This run uses the IHP SG13G2 PDK with a modified .lib file. The gates' delay, capacitance and power values were changed, so the results differ from those of the original IHP SG13G2. The other PDK files (.lef, .gds, wire RC) are unchanged.

<file path="config.mk">
export PLATFORM = ihp-sg13g2
export DESIGN_NAME = serial_subtractor_flat
export DESIGN_NICKNAME = d
export VERILOG_FILES = /design/src/rtl/arith_pkg.sv /design/src/rtl/serial_subtractor_if.sv /design/src/rtl/sub_bit_cell.sv /design/src/rtl/serial_subtractor.sv /design/src/flat_wrapper.sv
export SDC_FILE = /design/constraint.sdc
export NUM_CORES = 1
export LEC_CHECK = 0
export BUFFER_PORTS_ARGS = -buffer_cell sg13g2_buf_2
export CAP_MARGIN = 25
export CORE_MARGIN = 22
export CORE_UTILIZATION = 45
export CTS_BUF_LIST = sg13g2_buf_8
export CTS_CLUSTER_DIAMETER = 150
export CTS_CLUSTER_SIZE = 4
export DETAILED_ROUTE_END_ITERATION = 6
export GPL_TIMING_DRIVEN = 0
export LIB_FILES = /design/modified/sg13g2_stdcell_typ_1p20V_25C.lib
export PLACE_DENSITY = 0.67
export REMOVE_ABC_BUFFERS = 1
export SLEW_MARGIN = 20
export SYNTH_ARGS = -nofsm -noshare
export SYNTH_HDL_FRONTEND = slang
export SYNTH_SLANG_ARGS = --single-unit
</file>
<file path="constraint.sdc">
create_clock -name clk -period 1.1 [get_ports clk]
set_input_delay 0.22 -clock clk [delete_from_list [all_inputs] [get_ports clk]]
set_output_delay 0.22 -clock clk [all_outputs]
set_load 0.02 [all_outputs]
</file>
<file path="src/rtl/arith_pkg.sv">
// Shared arithmetic definitions: FSM state type and sizing helper for the
// bit-serial subtractor.
package arith_pkg;

   // Operation phases of the bit-serial subtractor.
   typedef enum logic [1:0] {
      IDLE = 2'd0,
      RUN  = 2'd1,
      DONE = 2'd2
   } sub_state_e;

   // Bit-counter width: must hold the values 0..w.
   function automatic int unsigned cnt_width(input int unsigned w);
      return $clog2(w + 2);
   endfunction

endpackage

</file>
<file path="src/rtl/serial_subtractor_if.sv">
// Operand/result handshake bundle for serial_subtractor.
// master: producer of operands and consumer of results (testbench side).
// slave:  the subtractor itself.
interface serial_subtractor_if #(
   parameter int DATA_WIDTH = 4
);
   logic                  in_valid;
   logic                  in_ready;
   logic [DATA_WIDTH:0]   X;
   logic [DATA_WIDTH-1:0] A;
   logic                  out_valid;
   logic                  out_ready;
   logic [DATA_WIDTH-1:0] B;
   logic                  underflow;
   logic                  overflow;

   modport master (
      output in_valid, X, A, out_ready,
      input  in_ready, out_valid, B, underflow, overflow
   );

   modport slave (
      input  in_valid, X, A, out_ready,
      output in_ready, out_valid, B, underflow, overflow
   );
endinterface

</file>
<file path="src/rtl/sub_bit_cell.sv">
// One-bit full subtractor cell: d = x - a - borrow_in, with borrow out.
module sub_bit_cell (
   input  logic x,
   input  logic a,
   input  logic borrow_in,
   output logic d,
   output logic borrow_out
);

   // Difference bit and borrow propagation for a single bit position.
   always_comb begin
      d          = x ^ a ^ borrow_in;
      borrow_out = (~x & a) | (~(x ^ a) & borrow_in);
   end

endmodule

</file>
<file path="src/rtl/serial_subtractor.sv">
// Bit-serial unsigned subtractor: B = X - A, one bit per clock, LSB first.
// X is DATA_WIDTH+1 bits, A is DATA_WIDTH bits (zero-extended internally).
// Build option: define SERIAL_SUBTRACTOR_SAT_EN to saturate B (0 on underflow,
// all-ones on overflow); otherwise B is the wrapped low DATA_WIDTH bits.
module serial_subtractor
   import arith_pkg::*;
#(
   parameter int DATA_WIDTH = 4
) (
   input  logic                 clk,
   input  logic                 rst,
   serial_subtractor_if.slave   bus
);

   localparam int                CNT_W    = cnt_width(DATA_WIDTH);
   localparam logic [CNT_W-1:0]  LAST_BIT = CNT_W'(DATA_WIDTH);

   sub_state_e            state_q, state_d;
   logic [DATA_WIDTH:0]   x_q, x_d;
   logic [DATA_WIDTH:0]   a_q, a_d;
   logic [DATA_WIDTH:0]   res_q, res_d;
   logic [CNT_W-1:0]      cnt_q, cnt_d;
   logic                  borrow_q, borrow_d;
   logic [DATA_WIDTH-1:0] b_q, b_d;
   logic                  uf_q, uf_d;
   logic                  of_q, of_d;

   logic                  cell_d;
   logic                  cell_borrow;
   logic [DATA_WIDTH:0]   res_next;
   logic [DATA_WIDTH-1:0] b_final;
   logic                  uf_final;
   logic                  of_final;

   // Operand LSBs sit at bit 0 of the shift registers.
   sub_bit_cell u_cell (
      .x          (x_q[0]),
      .a          (a_q[0]),
      .borrow_in  (borrow_q),
      .d          (cell_d),
      .borrow_out (cell_borrow)
   );

   // Result formatting, valid on the last RUN cycle when cell_d is the top bit.
   always_comb begin
      res_next = {cell_d, res_q[DATA_WIDTH:1]};
      uf_final = cell_borrow;
      of_final = cell_d & ~cell_borrow;
`ifdef SERIAL_SUBTRACTOR_SAT_EN
      if (uf_final) begin
         b_final = '0;
      end else if (of_final) begin
         b_final = '1;
      end else begin
         b_final = res_next[DATA_WIDTH-1:0];
      end
`else
      b_final = res_next[DATA_WIDTH-1:0];
`endif
   end

   // Next-state and datapath control.
   always_comb begin
      state_d  = state_q;
      x_d      = x_q;
      a_d      = a_q;
      res_d    = res_q;
      cnt_d    = cnt_q;
      borrow_d = borrow_q;
      b_d      = b_q;
      uf_d     = uf_q;
      of_d     = of_q;

      unique case (state_q)
         IDLE: begin
            if (bus.in_valid) begin
               x_d      = bus.X;
               a_d      = {1'b0, bus.A};
               res_d    = '0;
               cnt_d    = '0;
               borrow_d = 1'b0;
               state_d  = RUN;
            end
         end
         RUN: begin
            x_d      = x_q >> 1;
            a_d      = a_q >> 1;
            res_d    = res_next;
            borrow_d = cell_borrow;
            cnt_d    = cnt_q + 1'b1;
            if (cnt_q == LAST_BIT) begin
               b_d     = b_final;
               uf_d    = uf_final;
               of_d    = of_final;
               state_d = DONE;
            end
         end
         DONE: begin
            // Returning to IDLE here means new operands are seen a cycle later.
            if (bus.out_ready) begin
               state_d = IDLE;
            end
         end
         default: begin
            state_d = IDLE;
         end
      endcase
   end

   // State and datapath registers with asynchronous reset.
   always_ff @(posedge clk or posedge rst) begin
      if (rst) begin
         state_q  <= IDLE;
         x_q      <= '0;
         a_q      <= '0;
         res_q    <= '0;
         cnt_q    <= '0;
         borrow_q <= 1'b0;
         b_q      <= '0;
         uf_q     <= 1'b0;
         of_q     <= 1'b0;
      end else begin
         state_q  <= state_d;
         x_q      <= x_d;
         a_q      <= a_d;
         res_q    <= res_d;
         cnt_q    <= cnt_d;
         borrow_q <= borrow_d;
         b_q      <= b_d;
         uf_q     <= uf_d;
         of_q     <= of_d;
      end
   end

   assign bus.in_ready  = (state_q == IDLE);
   assign bus.out_valid = (state_q == DONE);
   assign bus.B         = b_q;
   assign bus.underflow = uf_q;
   assign bus.overflow  = of_q;

   // A waiting result must not change until it is taken.
   a_done_hold : assert property (@(posedge clk) disable iff (rst)
      (state_q == DONE && !bus.out_ready) |=>
         (state_q == DONE && $stable(b_q) && $stable(uf_q) && $stable(of_q)));

   // Overflow and underflow are mutually exclusive.
   a_flags_excl : assert property (@(posedge clk) disable iff (rst)
      !(uf_q && of_q));

endmodule

</file>
<file path="src/flat_wrapper.sv">
// flat-port wrapper written by rule: the top's interface ports become plain ports
module serial_subtractor_flat import arith_pkg::*;
#(
   parameter int DATA_WIDTH = 4
)
  (clk, rst, bus_in_valid, bus_X, bus_A, bus_out_ready, bus_in_ready, bus_out_valid, bus_B, bus_underflow, bus_overflow);
  serial_subtractor_if #(.DATA_WIDTH(DATA_WIDTH)) bus_i ();
  input  logic clk;
  input  logic rst;
  input wire logic [$bits(bus_i.in_valid)-1:0] bus_in_valid;
  input wire logic [$bits(bus_i.X)-1:0] bus_X;
  input wire logic [$bits(bus_i.A)-1:0] bus_A;
  input wire logic [$bits(bus_i.out_ready)-1:0] bus_out_ready;
  output wire logic [$bits(bus_i.in_ready)-1:0] bus_in_ready;
  output wire logic [$bits(bus_i.out_valid)-1:0] bus_out_valid;
  output wire logic [$bits(bus_i.B)-1:0] bus_B;
  output wire logic [$bits(bus_i.underflow)-1:0] bus_underflow;
  output wire logic [$bits(bus_i.overflow)-1:0] bus_overflow;
  assign bus_i.in_valid = bus_in_valid;
  assign bus_i.X = bus_X;
  assign bus_i.A = bus_A;
  assign bus_i.out_ready = bus_out_ready;
  assign bus_in_ready = bus_i.in_ready;
  assign bus_out_valid = bus_i.out_valid;
  assign bus_B = bus_i.B;
  assign bus_underflow = bus_i.underflow;
  assign bus_overflow = bus_i.overflow;
  serial_subtractor #(.DATA_WIDTH(DATA_WIDTH)) u_core (.clk(clk), .rst(rst), .bus(bus_i));
endmodule
</file>
<file path="ihp-sg13g2_excerpts/config.mk">
# From ihp-sg13g2/config.mk (excerpt)
# A value set with ?= is a default, which the design's own settings replace.
export DONT_USE_CELLS += \
sg13g2_lgcp_1 \
sg13g2_sighold \
sg13g2_slgcp_1 \
sg13g2_dfrbp_2
export MIN_ROUTING_LAYER    ?= Metal2
export MAX_ROUTING_LAYER    ?= Metal5
</file>
<file path="ihp-sg13g2_excerpts/tech.lef">
# From ihp-sg13g2/lef/sg13g2_tech.lef (excerpt)
LAYER Metal2
  TYPE ROUTING ;
  DIRECTION VERTICAL ;
  PITCH 0.48 ;
  WIDTH 0.20 ;
END Metal2
LAYER Metal3
  TYPE ROUTING ;
  DIRECTION HORIZONTAL ;
  PITCH 0.42 ;
  WIDTH 0.20 ;
END Metal3
LAYER Metal4
  TYPE ROUTING ;
  DIRECTION VERTICAL ;
  PITCH 0.48 ;
  WIDTH 0.20 ;
END Metal4
LAYER Metal5
  TYPE ROUTING ;
  DIRECTION HORIZONTAL ;
  PITCH 0.42 ;
  WIDTH 0.20 ;
END Metal5
# From ihp-sg13g2/lef/sg13g2_stdcell.lef (excerpt)
SITE CoreSite
  CLASS CORE ;
  SIZE 0.48 BY 3.78 ;
END CoreSite
</file>
<file path="ihp-sg13g2_excerpts/setRC.tcl">
# From ihp-sg13g2/setRC.tcl (excerpt)
# kohm/um and pF/um, for estimates until the routed wires are extracted.
set_layer_rc -layer Metal2 -resistance 2.53519E-03 -capacitance 1.69121E-04
set_layer_rc -layer Metal3 -resistance 1.54329E-03 -capacitance 1.82832E-04
set_layer_rc -layer Metal4 -resistance 6.31424E-04 -capacitance 1.66454E-04
set_layer_rc -layer Metal5 -resistance 6.84051E-04 -capacitance 8.57431E-05
set_wire_rc -signal -resistance 2.07259E-03 -capacitance 1.73072E-04
set_wire_rc -clock -resistance 2.48603E-03 -capacitance 1.44812E-04
</file>
<file path="ihp-sg13g2_excerpts/modified/cells.lib">
/* modified .lib: these are not the original PDK's values */
/* Excerpt of the modified library that the flow read. Cells: for some kinds of gate, the type with
   the most total area after synthesis (run 1). Some cells of the worst setup path after layout (run
   1) are included. Some of that path's arcs have their delay table, with only the index points near
   the path's slews and loads. Of an arc's conditions, only those that set its delay on the path are
   kept. The other tables are samples, cut to their first index points. Other cells, attributes and
   tables are omitted. */
/* /design/modified/sg13g2_stdcell_typ_1p20V_25C.lib (modified) */
library (sg13g2_stdcell_typ_1p20V_25C) {
  delay_model : table_lookup;
  capacitive_load_unit (1,pf);
  leakage_power_unit : "1pW";
  time_unit : "1ns";
  voltage_unit : "1V";
  nom_voltage : 1.2;
  power_lut_template (POWER_7x7ds1) {
    variable_1 : input_transition_time;
    variable_2 : total_output_net_capacitance;
  }
  lu_table_template (TIMING_DELAY_7x7ds1) {
    variable_1 : input_net_transition;
    variable_2 : total_output_net_capacitance;
  }
  power_lut_template (passive_POWER_7x1ds1) {
    variable_1 : input_transition_time;
  }
  cell (sg13g2_a22oi_1) {
    area : 10.8486;
    cell_leakage_power : 179.136;
    pin (Y) {
      direction : "output";
      function : "!((A1*A2)+(B1*B2))";
      timing () {
        related_pin : "A1";
        timing_sense : negative_unate;
        timing_type : combinational;
        cell_rise (TIMING_DELAY_7x7ds1) {
          index_1 ("0.0186, 0.0966");
          index_2 ("0.001, 0.0234, 0.039");
          values ( \
            "0.0362305, 0.124318, 0.184746", \
            "0.0549588, 0.146634, 0.207311" \
          );
        }
      }
    }
    pin (A1) {
      direction : "input";
      capacitance : 0.00397262;
      rise_capacitance : 0.00394313;
      fall_capacitance : 0.00400211;
    }
    pin (A2) {
      direction : "input";
      capacitance : 0.00396248;
      rise_capacitance : 0.00402824;
      fall_capacitance : 0.00389674;
    }
    pin (B1) {
      direction : "input";
      capacitance : 0.00388847;
      rise_capacitance : 0.00406406;
      fall_capacitance : 0.0037129;
    }
    pin (B2) {
      direction : "input";
      capacitance : 0.0038597;
      rise_capacitance : 0.00394085;
      fall_capacitance : 0.00377856;
    }
  }
  cell (sg13g2_and2_1) {
    area : 9.072;
    cell_leakage_power : 143.114;
    pin (X) {
      direction : "output";
      function : "(A*B)";
      timing () {
        related_pin : "A";
        timing_sense : positive_unate;
        timing_type : combinational;
        cell_rise (TIMING_DELAY_7x7ds1) {
          index_1 ("0.0186, 0.0966");
          index_2 ("0.001, 0.0234, 0.039");
          values ( \
            "0.0371266, 0.0756459, 0.10012", \
            "0.0551528, 0.0942172, 0.118648" \
          );
        }
      }
    }
    pin (A) {
      direction : "input";
      capacitance : 0.0022883;
      rise_capacitance : 0.00228993;
      fall_capacitance : 0.00228667;
    }
    pin (B) {
      direction : "input";
      capacitance : 0.00228251;
      rise_capacitance : 0.00233055;
      fall_capacitance : 0.00223447;
    }
  }
  cell (sg13g2_buf_1) {
    area : 7.2576;
    pin (X) {
      direction : "output";
      function : "A";
      timing () {
        related_pin : "A";
        timing_sense : positive_unate;
        timing_type : combinational;
        cell_fall (TIMING_DELAY_7x7ds1) {
          index_1 ("0.0186, 0.0966");
          index_2 ("0.001, 0.0234, 0.039");
          values ( \
            "0.0274031, 0.0561033, 0.0742425", \
            "0.0444503, 0.0739107, 0.0920842" \
          );
        }
      }
    }
    pin (A) {
      direction : "input";
      capacitance : 0.00192388;
      rise_capacitance : 0.00194882;
      fall_capacitance : 0.00189894;
    }
  }
  cell (sg13g2_buf_16) {
    area : 45.36;
    cell_leakage_power : 1870.28;
    pin (X) {
      direction : "output";
      function : "A";
    }
    pin (A) {
      direction : "input";
      capacitance : 0.0144924;
      rise_capacitance : 0.0147354;
      fall_capacitance : 0.0142494;
    }
  }
  cell (sg13g2_dfrbpq_1) {
    area : 48.9888;
    cell_leakage_power : 382.887;
    pin (Q) {
      direction : "output";
      function : "IQ";
      timing () {
        related_pin : "CLK";
        timing_sense : non_unate;
        timing_type : rising_edge;
        cell_fall (TIMING_DELAY_7x7ds1) {
          index_1 ("0.0186, 0.0966, 0.174");
          index_2 ("0.001, 0.0234, 0.039");
          values ( \
            "0.149656, 0.202844, 0.236419", \
            "0.186137, 0.239447, 0.273155", \
            "0.210662, 0.263944, 0.297614" \
          );
        }
      }
    }
    pin (CLK) {
      direction : "input";
      capacitance : 0.0034898;
      rise_capacitance : 0.00374138;
      fall_capacitance : 0.00319628;
      internal_power () {
        rise_power (passive_POWER_7x1ds1) {
          index_1 ("0.0186, 0.0966");
          values ( \
            "0.0152446, 0.0147115" \
          );
        }
      }
    }
    pin (D) {
      direction : "input";
      capacitance : 0.00178872;
      rise_capacitance : 0.00177601;
      fall_capacitance : 0.00180145;
    }
    pin (RESET_B) {
      direction : "input";
      capacitance : 0.00640919;
      rise_capacitance : 0.0064217;
      fall_capacitance : 0.00639876;
    }
    ff (IQ,IQN) {
      clear : "RESET_B'";
      clocked_on : "CLK";
      next_state : "D";
    }
  }
  cell (sg13g2_inv_1) {
    area : 5.4432;
    cell_leakage_power : 63.6332;
    pin (Y) {
      direction : "output";
      function : "!(A)";
      timing () {
        related_pin : "A";
        timing_sense : negative_unate;
        timing_type : combinational;
        cell_rise (TIMING_DELAY_7x7ds1) {
          index_1 ("0.0186, 0.0966");
          index_2 ("0.001, 0.0234");
          values ( \
            "0.0102824, 0.0424484", \
            "0.0199167, 0.0636895" \
          );
        }
      }
    }
    pin (A) {
      direction : "input";
      capacitance : 0.00367034;
      rise_capacitance : 0.00373658;
      fall_capacitance : 0.00360411;
    }
  }
  cell (sg13g2_mux2_1) {
    area : 18.144;
    cell_leakage_power : 192.144;
    pin (X) {
      direction : "output";
      function : "(!S*A0)+(S*A1)";
      timing () {
        related_pin : "S";
        timing_sense : negative_unate;
        timing_type : combinational;
        when : "(A0 * !A1)";
        cell_fall (TIMING_DELAY_7x7ds1) {
          index_1 ("0.0966, 0.174, 0.3294");
          index_2 ("0.001, 0.0234");
          values ( \
            "0.151353, 0.209437", \
            "0.170074, 0.228055", \
            "0.196928, 0.254991" \
          );
        }
      }
      internal_power () {
        related_pin : "S";
        rise_power (POWER_7x7ds1) {
          index_1 ("0.0186, 0.0966");
          index_2 ("0.001, 0.0234, 0.039");
          values ( \
            "0.014069, 0.0146589, 0.0147015", \
            "0.0139274, 0.0144874, 0.014578" \
          );
        }
      }
    }
    pin (A0) {
      direction : "input";
      capacitance : 0.00264152;
      rise_capacitance : 0.00268186;
      fall_capacitance : 0.00260118;
    }
    pin (A1) {
      direction : "input";
      capacitance : 0.00274038;
      rise_capacitance : 0.00278056;
      fall_capacitance : 0.0027002;
    }
    pin (S) {
      direction : "input";
      capacitance : 0.00479779;
      rise_capacitance : 0.00484176;
      fall_capacitance : 0.00475383;
    }
  }
  cell (sg13g2_nand2b_1) {
    area : 9.072;
    cell_leakage_power : 145.338;
    pin (Y) {
      direction : "output";
      function : "!(!A_N*B)";
    }
    pin (A_N) {
      direction : "input";
      capacitance : 0.00284757;
      rise_capacitance : 0.00288557;
      fall_capacitance : 0.00280957;
    }
    pin (B) {
      direction : "input";
      capacitance : 0.00384222;
      rise_capacitance : 0.00399251;
      fall_capacitance : 0.00369194;
    }
  }
  cell (sg13g2_nand2b_2) {
    area : 14.5152;
    pin (Y) {
      direction : "output";
      function : "!(!A_N*B)";
      timing () {
        related_pin : "A_N";
        timing_sense : positive_unate;
        timing_type : combinational;
        cell_fall (TIMING_DELAY_7x7ds1) {
          index_1 ("0.0186, 0.0966, 0.174");
          index_2 ("0.001, 0.0468, 0.078");
          values ( \
            "0.049686, 0.111057, 0.150435", \
            "0.0722083, 0.133712, 0.17314", \
            "0.087638, 0.149899, 0.189341" \
          );
        }
      }
    }
    pin (A_N) {
      direction : "input";
      capacitance : 0.00279359;
      rise_capacitance : 0.00283475;
      fall_capacitance : 0.00275245;
    }
    pin (B) {
      direction : "input";
      capacitance : 0.00713189;
      rise_capacitance : 0.00724964;
      fall_capacitance : 0.00701413;
    }
  }
  cell (sg13g2_nor2b_1) {
    area : 9.072;
    cell_leakage_power : 97.6935;
    pin (Y) {
      direction : "output";
      function : "!(A+!B_N)";
    }
    pin (A) {
      direction : "input";
      capacitance : 0.00353741;
      rise_capacitance : 0.00362683;
      fall_capacitance : 0.00344799;
    }
    pin (B_N) {
      direction : "input";
      capacitance : 0.00274178;
      rise_capacitance : 0.00277832;
      fall_capacitance : 0.00270525;
    }
  }
  cell (sg13g2_nor3_2) {
    area : 16.3296;
    pin (Y) {
      direction : "output";
      function : "!(A+B+C)";
      timing () {
        related_pin : "C";
        timing_sense : negative_unate;
        timing_type : combinational;
        cell_rise (TIMING_DELAY_7x7ds1) {
          index_1 ("0.0186, 0.0966");
          index_2 ("0.001, 0.0468");
          values ( \
            "0.0291677, 0.159721", \
            "0.0438023, 0.178189" \
          );
        }
      }
    }
    pin (A) {
      direction : "input";
      capacitance : 0.00696922;
      rise_capacitance : 0.00688963;
      fall_capacitance : 0.00704882;
    }
    pin (B) {
      direction : "input";
      capacitance : 0.00695968;
      rise_capacitance : 0.00695768;
      fall_capacitance : 0.00696166;
    }
    pin (C) {
      direction : "input";
      capacitance : 0.00674194;
      rise_capacitance : 0.00694921;
      fall_capacitance : 0.00653465;
    }
  }
  cell (sg13g2_o21ai_1) {
    area : 9.072;
    cell_leakage_power : 110.177;
    pin (Y) {
      direction : "output";
      function : "!((A1+A2)*B1)";
      timing () {
        related_pin : "A1";
        timing_sense : negative_unate;
        timing_type : combinational;
        cell_rise (TIMING_DELAY_7x7ds1) {
          index_1 ("0.0186, 0.0966");
          index_2 ("0.001, 0.0234, 0.039");
          values ( \
            "0.0534732, 0.178902, 0.264787", \
            "0.0762786, 0.204826, 0.290938" \
          );
        }
      }
      internal_power () {
        related_pin : "B1";
        rise_power (POWER_7x7ds1) {
          index_1 ("0.0186, 0.0966, 0.174");
          index_2 ("0.001, 0.0234, 0.039");
          values ( \
            "0.00346954, 0.00452168, 0.00450606", \
            "0.00315534, 0.00403813, 0.00411797", \
            "0.00345911, 0.00374178, 0.00402113" \
          );
        }
      }
    }
    pin (A1) {
      direction : "input";
      capacitance : 0.00421444;
      rise_capacitance : 0.00433023;
      fall_capacitance : 0.00409865;
    }
    pin (A2) {
      direction : "input";
      capacitance : 0.00417575;
      rise_capacitance : 0.00440942;
      fall_capacitance : 0.00394207;
    }
    pin (B1) {
      direction : "input";
      capacitance : 0.00401204;
      rise_capacitance : 0.00412453;
      fall_capacitance : 0.00389955;
    }
  }
  cell (sg13g2_or2_1) {
    area : 9.072;
    cell_leakage_power : 143.619;
    pin (X) {
      direction : "output";
      function : "(A+B)";
      timing () {
        related_pin : "A";
        timing_sense : positive_unate;
        timing_type : combinational;
        cell_rise (TIMING_DELAY_7x7ds1) {
          index_1 ("0.0186, 0.0966, 0.174");
          index_2 ("0.001, 0.0234");
          values ( \
            "0.035511, 0.0770748", \
            "0.0589242, 0.100818", \
            "0.0740231, 0.116464" \
          );
        }
      }
    }
    pin (A) {
      direction : "input";
      capacitance : 0.00271563;
      rise_capacitance : 0.00270523;
      fall_capacitance : 0.00272601;
    }
    pin (B) {
      direction : "input";
      capacitance : 0.00252683;
      rise_capacitance : 0.00258386;
      fall_capacitance : 0.0024698;
    }
  }
  cell (sg13g2_xnor2_1) {
    area : 14.5152;
    cell_leakage_power : 260.988;
    pin (Y) {
      direction : "output";
      function : "!(A^B)";
      timing () {
        related_pin : "A";
        timing_sense : non_unate;
        timing_type : combinational;
        cell_rise (TIMING_DELAY_7x7ds1) {
          index_1 ("0.0186, 0.0966");
          index_2 ("0.001, 0.0234, 0.039");
          values ( \
            "0.0320937, 0.109985, 0.163045", \
            "0.0483433, 0.128964, 0.182239" \
          );
        }
      }
    }
    pin (A) {
      direction : "input";
      capacitance : 0.00685858;
      rise_capacitance : 0.00689908;
      fall_capacitance : 0.00681809;
    }
    pin (B) {
      direction : "input";
      capacitance : 0.00620774;
      rise_capacitance : 0.00623372;
      fall_capacitance : 0.00618175;
    }
  }
}
</file>
# results with the modified .lib
* Use of the excerpt's cells after synthesis (run 1)
Cells by type:
- dfrbpq_1 | count 25, area 1224.7 um^2
- o21ai_1 | count 25, area 226.8 um^2
- mux2_1 | count 8, area 145.2 um^2
- a22oi_1 | count 9, area 97.6 um^2
- nor2b_1 | count 6, area 54.4 um^2
- buf_16 | count 1, area 45.4 um^2
- nand2b_1 | count 5, area 45.4 um^2
- buf_1 | count 6, area 43.5 um^2
- and2_1 | count 4, area 36.3 um^2
- inv_1 | count 6, area 32.7 um^2
- nor3_2 | count 1, area 16.3 um^2
- nand2b_2 | count 1, area 14.5 um^2
- xnor2_1 | count 1, area 14.5 um^2
- or2_1 | count 1, area 9.1 um^2
- other types (9) | count 17, area 161.5 um^2
- total | count 116, area 2167.9 um^2

* Slew, load and delay along the final worst setup path (run 1)
Loads are pin plus wire capacitance. Wire resistance can move a delay away from a plain table lookup.
Start of the path: kind reg-to-reg, clock arrival at the launching flip-flop 0.0684 ns
Arc by arc:
- dfrbpq_1 | timing arc CLK->Q, transitions rise->fall, wire delay to the input 0.0000 ns, input transition 0.0153 ns, fanout 1, load capacitance 0.0046 pF, cell delay 0.1567 ns
- buf_1 | timing arc A->X, transitions fall->fall, wire delay to the input 0.0000 ns, input transition 0.0233 ns, fanout 4, load capacitance 0.0182 pF, cell delay 0.0503 ns
- buf_1 | timing arc A->X, transitions fall->fall, wire delay to the input 0.0001 ns, input transition 0.0336 ns, fanout 8, load capacitance 0.0386 pF, cell delay 0.0769 ns
- nand2b_2 | timing arc A_N->Y, transitions fall->fall, wire delay to the input 0.0002 ns, input transition 0.0647 ns, fanout 2, load capacitance 0.0146 pF, cell delay 0.0811 ns
- nor3_2 | timing arc C->Y, transitions fall->rise, wire delay to the input 0.0002 ns, input transition 0.0372 ns, fanout 7, load capacitance 0.0440 pF, cell delay 0.1558 ns
- mux2_1 | timing arc S->X, transitions rise->fall, wire delay to the input 0.0004 ns, input transition 0.1892 ns, fanout 1, load capacitance 0.0033 pF, cell delay 0.1788 ns
At the end point: arrival time 0.7691 ns, required time 1.0538 ns, setup slack 0.2847 ns

# results with the modified .lib
==> impl_metrics.py, run 1 <==
metrics = {
    "worst_setup_path": {
        "cp-end-kind": "flop",
        "reg2reg_to": "u_core.bus.B[2]",
        "slowest_delay_ns": 0.18,
        "worstSetupStartpoint": "u_core.state_q[1]",
        "reg2regPathDepth": 5,
        "crit_arrival_ns": 0.77,
        "regToRegSetupSlack_ns": 0.28,
        "startpoint_type": "flop",
        "reg2reg_from": "u_core.state_q[1]",
        "slowest_stage": "mux2_1",
        "crit_end": "u_core.bus.B[2]",
        "crit_chain": "buf_1 -> buf_1 -> nand2b_2 -> nor3_2 -> mux2_1",
        "critPathKind": "flop to flop",
        "crit_path_frequent_cell": "buf_1",
        "cp_max_fo": 8,
        "critPathRequiredTime_ns": 1.05,
    },
    "sta": {
        "setup_viol": 0,
        "drv_fanout": 0,
        "relSlewSlack_pct": 90.8,
        "period_needed_ns": 0.815,
        "fin_skew_ns": 0.000877,
        "post-route-period-util_pct": 74.1,
        "drv_slew": 0,
        "hold_viol_final": 0,
        "setup_tns_ns": 0,
        "fmax_mhz": 1230,
        "rsz0062_at_grt": "no",
        "worstMarginPinSlew_ns": 0.231,
        "layout_setup_ws_ns": 0.285,
    },
    "synthesis": {
        "synth_cells": 116,
        "synthSimpleGateAreaFrac_pct": 11.9,
        "muxShareOfSynthArea_pct": 6.70,
        "synth_area_sq_um": 2170,
        "ys_seq_area_share_pct": 56.5,
        "yosys_warnings": 1,
        "avgSynthCellArea_sq_um": 18.7,
        "synth_comb_area_leader": "compound AO/OA/AOI/OAI gates",
        "ys_types": 23,
        "synth-xor-area-share_pct": 1.34,
        "synth_compound_area_share_pct": 17.6,
        "ys_ff_latch": 25,
    },
    "pwr": {
        "max-vdd-ir-drop_v": 0.0138,
        "power_leakage_uw": 0.155,
        "p_per_area_nw_per_um2": 1920,
    },
    "routing": {
        "drtIter0Drc": 67,
        "vias": 910,
        "drcViolationCount": 0,
        "wirelength_mm": 3.65,
        "wire_per_inst_um": 24.3,
        "ant_nets": 0,
        "dr.pass1.iters": 4,
        "routed_via_density": 6.07,
    },
    "placed_design": {
        "placed_area_sq_um": 2350,
        "post-place-ws_ns": 0.287,
        "dp_cells": 142,
        "place.gp.congestion": 0.474,
        "dp_hpwl_mm": 2.85,
        "port_buffers": 20,
    },
    "final_layout": {
        "instances_no_fill": 150,
        "stdcell_area_sq_um": 2490,
        "drive_gt1_share_pct": 18.7,
        "syn_to_final_growth_pct": 14.7,
        "multiInputGateArea_sq_um": 813,
        "n_antenna_cell": 0,
        "nNetsFinal": 162,
        "fillCellCount": 277,
        "regArea_sq_um": 1220,
    },
    "clock_network": {
        "cts_tree": "built",
        "cts_buffers": 5,
        "clock_sinks": 25,
        "postCtsHoldBufs": 0,
        "cts-root-buf": "buf_8",
        "h-tree-depth": 2,
        "clk_pin_slew_ns": 0.02,
        "cts_resized": 0,
        "insertion_delay_ns": 0.07,
        "clk_path_buf_depth": 2,
        "postCtsSetupBuffers": 0,
    },
    "global_routing": {
        "grt_pass1_vias": 964,
        "grt_overflow": 0,
        "track_usage_pct": 4.23,
        "antenna_found_initial": 0,
        "grt_pass1_wl_mm": 5.89,
        "grt_max_degree": 9,
    },
    "die": {
        "die-area_sq_um": 12900,
        "start_util_pct": 46.1,
        "ios": 21,
        "die_h_um": 113,
        "rows": 18,
        "core_sq_um": 4700,
        "die_x_um": 113,
        "tap_cells": 0,
    },
    "run": {
        "cap_violations": 0,
    },
    "worst_hold_path": {
        "min-delay-path-class": "flop to flop",
    },
    "run_status": {
        "outcome": "completed",
    },
}
final cells by class:
| type | instances | area share [%] |
|---|---|---|
| clock buffer | 5 | 4.74 |
| clock inverter | 3 | 0.656 |
| inverter | 6 | 1.31 |
| multi-input combinational | 77 | 32.7 |
| sequential | 25 | 49.2 |
| timing repair buffer | 34 | 11.4 |
synth_stat cells:
library cell / number / area share, %
nand2b_1: 5 / 2.1
and2_1: 4 / 1.7
xnor2_1: 1 / 0.67
nor3_1: 1 / 0.42
buf_1: 6 / 2.0
nand2_1: 3 / 1.0
buf_16: 1 / 2.1
nand3_1: 1 / 0.42
or2_1: 1 / 0.42
mux2_1: 8 / 6.7
a22oi_1: 9 / 4.5
dfrbpq_1: 25 / 56
o21ai_1: 25 / 10
nand2b_2: 1 / 0.67
a21oi_1: 2 / 0.84
nor2b_1: 6 / 2.5
xor2_1: 1 / 0.67
nor3_2: 1 / 0.75
a21o_1: 3 / 1.8
buf_2: 1 / 0.42
nor2_1: 4 / 1.3
inv_1: 6 / 1.5
nor2b_2: 1 / 0.59
report_power, final:
group | switching (uW) | internal, uW | total [uW]
clock | 243 | 677 | 920
sequential | 173 | 2400 | 2580
combinational | 530 | 745 | 1270
through the flow:
stage	util, %	hold WS, ns	total power [uW]
final	52.9	0.273	4770
after global routing	52.9	0.282	4940
after CTS	52.9	0.274	4790
after detailed placement	50.0	0.270	3870
after global placement	47.9	0.254	3730
after floorplan	-	0.246	3450
layer usage:
layer   vias up  wire, um  GRT usage, %
Metal1      489         -             -
Metal2      411      2200          11.8
Metal3       10      1420          5.92
Metal4        0        28             0
Metal5        -         0             0
worst min-delay path by stage:
stage	startpoint	to	slack (ns)	depth (start not counted)
4_1_cts	u_core.res_q[1]	u_core.res_q[1]	0.27	1
3_5_place_dp	u_core.a_q[2]	u_core.a_q[2]	0.27	2
6_report	u_core.res_q[1]	u_core.res_q[1]	0.27	1
3_3_place_gp	u_core.x_q[4]	u_core.x_q[4]	0.25	2
2_1_floorplan	u_core.x_q[4]	u_core.x_q[4]	0.25	2
5_1_grt	bus_X[4]	u_core.x_q[4]	0.28	3
state kept, by name, summed over array words and instances (netlist names):
| register | count |
|---|---|
| u_core.a_q | 4 |
| u_core.borrow_q | 1 |
| u_core.bus.B | 4 |
| u_core.bus.overflow | 1 |
| u_core.bus.underflow | 1 |
| u_core.cnt_q | 3 |
| u_core.res_q | 4 |
| u_core.state_q | 2 |
| u_core.x_q | 5 |
cells by family (layout without fill, tap and decap cells):
family / count (synthesis) / in the layout
AND/OR/NAND/NOR: 28 / 28
buffers and inverters: 14 / 48
flip-flops: 25 / 25
multiplexers: 8 / 8
AO/OA/AOI/OAI: 39 / 39
XOR/XNOR: 2 / 2
cells in the final DEF (no fill, tap or decap):
master,n
o21ai_1,25
dfrbpq_1,25
buf_2,20
buf_1,14
a22oi_1,9
inv_1,9
mux2_1,8
nor2b_1,6
nand2b_1,5
buf_8,5
nor2_1,4
and2_1,4
nand2_1,3
a21o_1,3
a21oi_1,2
nor2b_2,1
nand2b_2,1
nor3_2,1
or2_1,1
xor2_1,1
xnor2_1,1
nand3_1,1
nor3_1,1
critical path: cells and delay by family (launching register included):
family	cells	cell delay, ns
buffers and inverters	2	0.13
AND/OR/NAND/NOR	2	0.24
multiplexers	1	0.18
flip-flops	1	0.16
Power figures use the tool's default switching activity.
==> run 2: changes to the inputs <==
--- a/config.mk
+++ b/config.mk
@@ -5,6 +5,7 @@
 export SDC_FILE = /design/constraint.sdc
 export NUM_CORES = 1
 export LEC_CHECK = 0
+export ABC_AREA = 1
 export BUFFER_PORTS_ARGS = -buffer_cell sg13g2_buf_2
 export CAP_MARGIN = 25
 export CORE_MARGIN = 22
==> constraint.sdc (replaced) <==
create_clock -name clk -period 0.8 [get_ports clk]
set_input_delay 0.16 -clock clk [delete_from_list [all_inputs] [get_ports clk]]
set_output_delay 0.16 -clock clk [all_outputs]
set_load 0.02 [all_outputs]
# results with the modified .lib
==> impl_metrics.py, run 2 <==
metrics = {
    "die": {
        "ios": 21,
        "core_sq_um": 4700,
        "die-area_sq_um": 12900,
        "rows": 18,
        "die_h_um": 113,
        "start_util_pct": 46.2,
        "die_x_um": 113,
        "tap_cells": 0,
    },
    "final_layout": {
        "nNetsFinal": 191,
        "final_cell_mix": "51 x nand2_1, 25 x dfrbpq_1, 21 x buf_2",
        "fillCellCount": 291,
        "multiInputGateArea_sq_um": 786,
        "largest_register_ffs": 5,
        "drive_gt1_share_pct": 19.6,
        "final_common_cell": "nand2_1",
        "syn_to_final_growth_pct": 16.4,
        "largest_register": "u_core.x_q",
        "n_antenna_cell": 0,
        "regArea_sq_um": 1220,
    },
    "pwr": {
        "max-vdd-ir-drop_v": 0.0150,
        "p_comb_share_pct": 27.7,
        "clkPwrFrac_pct": 18.5,
        "swShare_pct": 23.4,
        "intPower_uw": 5260,
        "netSwitchingPower_uw": 1600,
        "p_seq_share_pct": 53.8,
        "p_per_area_nw_per_um2": 2710,
        "power_leakage_uw": 0.151,
        "p_total_uw": 6860,
    },
    "routing": {
        "drtIter0Drc": 50,
        "wl_metal3_mm": 1.68,
        "dr_wl_metal4_um": 23,
        "routed_via_density": 5.45,
        "dr.pass1.iters": 4,
        "ant_nets": 0,
        "vias": 975,
        "wirelength_mm": 3.70,
        "metal2_length_mm": 1.99,
        "wire_per_inst_um": 20.7,
        "drcViolationCount": 0,
    },
    "global_routing": {
        "grt_max_degree": 9,
        "grt_pass1_wl_mm": 6.28,
        "antenna_found_initial": 0,
        "track_usage_pct": 4.57,
        "grt_overflow": 0,
        "grt_pass1_vias": 1026,
    },
    "synthesis": {
        "synth_cells": 143,
        "synthMostInstantiatedCell": "nand2_1",
        "netlist.area_leader.share_pct": 56.4,
        "netlist_top_cells_count": "51 x nand2_1, 25 x dfrbpq_1, 14 x inv_1, 11 x a21oi_1, 10 x nor2_1",
        "ys_types": 17,
        "yosys_warnings": 1,
        "synth_area_sq_um": 2170,
        "ys_seq_area_share_pct": 56.4,
        "synth.largest_area_cell": "dfrbpq_1",
        "synth_area_leaders": "dfrbpq_1 56%, nand2_1 17%, a21oi_1 4.6%",
        "synth_flop_cell": "dfrbpq_1",
        "ys_ff_latch": 25,
        "avgSynthCellArea_sq_um": 15.2,
    },
    "clock_network": {
        "cts_tree": "built",
        "postCtsSetupBuffers": 0,
        "clock_sinks": 25,
        "clk_path_buf_depth": 2,
        "cts-root-buf": "buf_8",
        "cts_buffers": 5,
        "clk_pin_slew_ns": 0.02,
        "insertion_delay_ns": 0.07,
        "h-tree-depth": 2,
        "postCtsHoldBufs": 0,
        "cts_resized": 0,
    },
    "sta": {
        "fmax_mhz": 1390,
        "relSlewSlack_pct": 94.3,
        "drv_slew": 0,
        "drv_fanout": 0,
        "rsz0062_at_grt": "no",
        "hold_viol_final": 0,
        "setup_tns_ns": 0,
        "post-route-period-util_pct": 90.1,
        "worstMarginPinSlew_ns": 0.142,
        "fin_skew_ns": 0.000990,
        "setup_viol": 0,
        "period_needed_ns": 0.721,
    },
    "worst_hold_path": {
        "min-delay-path-class": "primary input to flop",
    },
    "worst_setup_path": {
        "slowest_delay_ns": 0.21,
        "crit_chain": "inv_2 -> a21oi_2 -> buf_1 -> buf_1 -> nor2_1 -> a21oi_1",
        "critPathRequiredTime_ns": 0.75,
        "critPathKind": "flop to flop",
        "slowest_stage": "dfrbpq_1",
        "crit_path_frequent_cell": "buf_1",
        "startpoint_type": "flop",
        "regToRegSetupSlack_ns": 0.08,
        "cp_max_fo": 8,
        "cp-end-kind": "flop",
        "crit_arrival_ns": 0.68,
    },
    "run_status": {
        "outcome": "completed",
    },
    "run": {
        "cap_violations": 0,
    },
    "placed_design": {
        "port_buffers": 20,
        "dp_hpwl_mm": 2.94,
        "place.gp.congestion": 0.496,
    },
}
-- run 2: cell types whose count changed after synthesis, moves of 8 or more --
cell / change
mux2_1: -8
a22oi_1: -9
inv_1: +8
nand2_1: +48
o21ai_1: -22
a21oi_1: +9
-- run 2: kinds of logic (layout without fill, tap and decap cells) --
kind of cell / Yosys count / count (layout) / share of synthesized area (%)
and+or+nand+nor: 77 / 77 / 27.2
DFF: 25 / 25 / 56.4
buffers and inverters: 22 / 58 / 7.44
AOI/OAI and AO/OA: 19 / 19 / 8.94
-- run 2: layer usage --
layer | track usage (%) | share of wire (%) | vias up
Metal1 | - | - | 536
Metal2 | 11.8 | 54 | 435
Metal3 | 7.07 | 45 | 4
Metal4 | 0 | 0.62 | 0
Metal5 | 0 | 0 | -
-- run 2: worst paths after layout --
check / startpoint / end / depth (start not counted)
hold / removal: bus_out_ready / u_core.state_q[1] / 3
max in group asynchronous: rst / u_core.state_q[1] / 4
min in group asynchronous: rst / u_core.a_q[1] / 4
hold reg to reg: u_core.bus.B[0] / u_core.bus.B[0] / 2
setup / recovery: u_core.state_q[0] / u_core.a_q[2] / 6
setup reg to reg: u_core.state_q[0] / u_core.a_q[2] / 6
-- run 2: power groups by stage --
stage	clock (uW)	sequential, uW	combinational, uW
floorplan	0	3710	1240
global placement	0	3680	1710
finish	1270	3690	1900
CTS	1280	3700	1910
global route	1320	3740	2120
detailed placement	0	3710	1900
-- run 2: area by class of cell --
cell class,count,area share (%)
Sequential cell,25,48.5
Multi-Input combinational cell,96,31.1
Timing Repair Buffer,31,10.4
Clock buffer,5,4.67
Clock inverter,3,0.646
Inverter,19,4.74
-- run 2: per-stage QoR --
stage | setup slack [ns] | cells | util [%] | hold slack [ns] | instance area, sq um
after detailed placement | 0.0461 | 170 | 50.7 | 0.238 | 2380
after global routing | 0.00760 | 179 | 53.7 | 0.215 | 2530
after floorplan | 0.153 | 140 | - | 0.237 | 2130
after CTS | 0.0383 | 178 | 53.5 | 0.205 | 2520
final | 0.0790 | 179 | 53.7 | 0.210 | 2530
after global placement | 0.0530 | 160 | 49.2 | 0.236 | 2310
-- run 2: critical path: cells and delay by family (launching register included) --
family                 cells  cell delay [ns]
AO/OA/AOI/OAI              2             0.12
buffers and inverters      3             0.24
flip-flops                 1             0.21
AND/OR/NAND/NOR            1             0.04
==> run 3: changes to the inputs <==
--- a/config.mk
+++ b/config.mk
@@ -6,7 +6,6 @@
 export NUM_CORES = 1
 export LEC_CHECK = 0
 export ABC_AREA = 1
-export BUFFER_PORTS_ARGS = -buffer_cell sg13g2_buf_2
 export CAP_MARGIN = 25
 export CORE_MARGIN = 22
 export CORE_UTILIZATION = 45
@@ -14,9 +13,9 @@
 export CTS_CLUSTER_DIAMETER = 150
 export CTS_CLUSTER_SIZE = 4
 export DETAILED_ROUTE_END_ITERATION = 6
+export DONT_BUFFER_PORTS = 1
 export GPL_TIMING_DRIVEN = 0
 export LIB_FILES = /design/modified/sg13g2_stdcell_typ_1p20V_25C.lib
-export PLACE_DENSITY = 0.67
 export REMOVE_ABC_BUFFERS = 1
 export SLEW_MARGIN = 20
 export SYNTH_ARGS = -nofsm -noshare
# results with the modified .lib
==> impl_metrics.py, run 3 (synthesis gave the netlist of run 2 again) <==
metrics = {
    "die": {
        "start_util_pct": 46.2,
        "die_h_um": 113,
        "die-area_sq_um": 12900,
        "core_sq_um": 4700,
        "ios": 21,
        "rows": 18,
        "die_x_um": 113,
        "tap_cells": 0,
    },
    "worst_setup_path": {
        "slowest_stage": "dfrbpq_1",
        "crit_chain": "inv_2 -> a21oi_2 -> buf_1 -> buf_1 -> nor2_1 -> a21oi_1",
        "startpoint_type": "flop",
        "critPathRequiredTime_ns": 0.75,
        "cp_max_fo": 8,
        "crit_path_frequent_cell": "buf_1",
        "crit_arrival_ns": 0.69,
        "cp-end-kind": "flop",
        "critPathKind": "flop to flop",
        "slowest_delay_ns": 0.21,
    },
    "sta": {
        "layout_setup_ws_ns": 0.0643,
        "hold_viol_final": 0,
        "fin_skew_ns": 0.00136,
        "setup_viol": 0,
        "drv_slew": 0,
        "rsz0062_at_grt": "no",
        "fmax_mhz": 1360,
        "post-route-period-util_pct": 92.0,
        "setup_tns_ns": 0,
        "relSlewSlack_pct": 94.0,
        "period_needed_ns": 0.736,
        "worstMarginPinSlew_ns": 0.150,
        "drv_fanout": 0,
        "whs_ns": 0.179,
    },
    "final_layout": {
        "largest_register": "u_core.x_q",
        "n_antenna_cell": 0,
        "final_common_cell": "nand2_1",
        "largest_register_ffs": 5,
        "fillCellCount": 277,
        "syn_to_final_growth_pct": 8.02,
        "final_util_pct": 49.9,
        "nNetsFinal": 171,
        "drive_gt1_share_pct": 9.43,
        "final_cell_mix": "51 x nand2_1, 25 x dfrbpq_1, 17 x inv_1",
    },
    "clock_network": {
        "cts_tree": "built",
        "insertion_delay_ns": 0.07,
        "cts_buffers": 5,
        "cts-root-buf": "buf_8",
        "h-tree-depth": 2,
        "clk_path_buf_depth": 2,
        "clock_sinks": 25,
        "postCtsHoldBufs": 0,
        "clk_pin_slew_ns": 0.02,
    },
    "routing": {
        "vias": 884,
        "wire_per_inst_um": 21.8,
        "ant_nets": 0,
        "wirelength_mm": 3.47,
        "drtIter0Drc": 49,
        "drcViolationCount": 0,
        "routed_via_density": 5.56,
        "dr.pass1.iters": 4,
    },
    "pwr": {
        "p_per_area_nw_per_um2": 2840,
        "max-vdd-ir-drop_v": 0.0184,
        "power_leakage_uw": 0.164,
    },
    "run": {
        "cap_violations": 0,
    },
    "global_routing": {
        "grt_max_degree": 9,
        "track_usage_pct": 4.28,
        "grt_pass1_wl_mm": 5.76,
        "grt_pass1_vias": 950,
        "antenna_found_initial": 0,
        "grt_overflow": 0,
    },
    "placed_design": {
        "post-place-ws_ns": 0.0540,
        "port_buffers": 0,
        "place.gp.congestion": 0.489,
        "dp_hpwl_mm": 2.78,
    },
    "run_status": {
        "outcome": "completed",
    },
    "worst_hold_path": {
        "min-delay-path-class": "primary input to flop",
    },
}
run 3: cell count changes in the layout (fill, tap and decap cells not counted), sizes merged:
| cell | previous run | this run |
|---|---|---|
| buf | 36 | 16 |
run 3: worst paths after layout:
path | end | cells past startpoint | start | slack, ns
setup / recovery | u_core.a_q[0] | 6 | u_core.state_q[0] | 0.06
hold / removal | u_core.state_q[1] | 2 | bus_out_ready | 0.18
setup reg to reg | u_core.a_q[0] | 6 | u_core.state_q[0] | 0.06
hold reg to reg | u_core.bus.B[1] | 2 | u_core.res_q[2] | 0.25
max in group asynchronous | u_core.bus.B[1] | 3 | rst | 0.37
min in group asynchronous | u_core.x_q[1] | 3 | rst | 0.33
run 3: worst max-delay path: cells and delay by family, from the launching register on:
family | cells | cell delay [ns]
AO/OA/AOI/OAI | 2 | 0.12
AND/OR/NAND/NOR | 1 | 0.04
buffers and inverters | 3 | 0.24
flip-flops | 1 | 0.21
run 3: metrics by stage:
| step | power [uW] | cell area, sq um | cells |
|---|---|---|---|
| after global placement | 5190 | 2130 | 140 |
| after CTS | 6690 | 2340 | 158 |
| after floorplan | 4960 | 2130 | 140 |
| final | 6660 | 2350 | 159 |
| after global routing | 6980 | 2350 | 159 |
| after detailed placement | 5390 | 2200 | 150 |
run 3: layout make-up:
| type | instances | area (sq um) | area share [%] |
|---|---|---|---|
| clock buffers | 5 | 118 | 5.03 |
| clock inverters | 3 | 16.3 | 0.696 |
| inverters | 19 | 120 | 5.10 |
| multi-input cells | 96 | 786 | 33.5 |
| flip-flops and latches | 25 | 1220 | 52.2 |
| repair buffers | 11 | 81.6 | 3.48 |
run 3: what timing repair did:
item,4_1_cts,5_1_grt
setup endpoints to repair,0,6
resized for setup,0,0
setup buffers,0,1
run 3: power breakdown:
group / internal [uW] / switching [uW] / total [uW]
Combinational: 719 / 894 / 1610
Sequential: 3430 / 334 / 3770
Clock: 931 / 347 / 1280
run 3: layer usage:
metal   track usage (%)  vias to the layer above  wire (um)
Metal1                -                      489          -
Metal2             10.6                      387       1800
Metal3             6.98                        8       1630
Metal4                0                        0         42
Metal5                0                        -          0
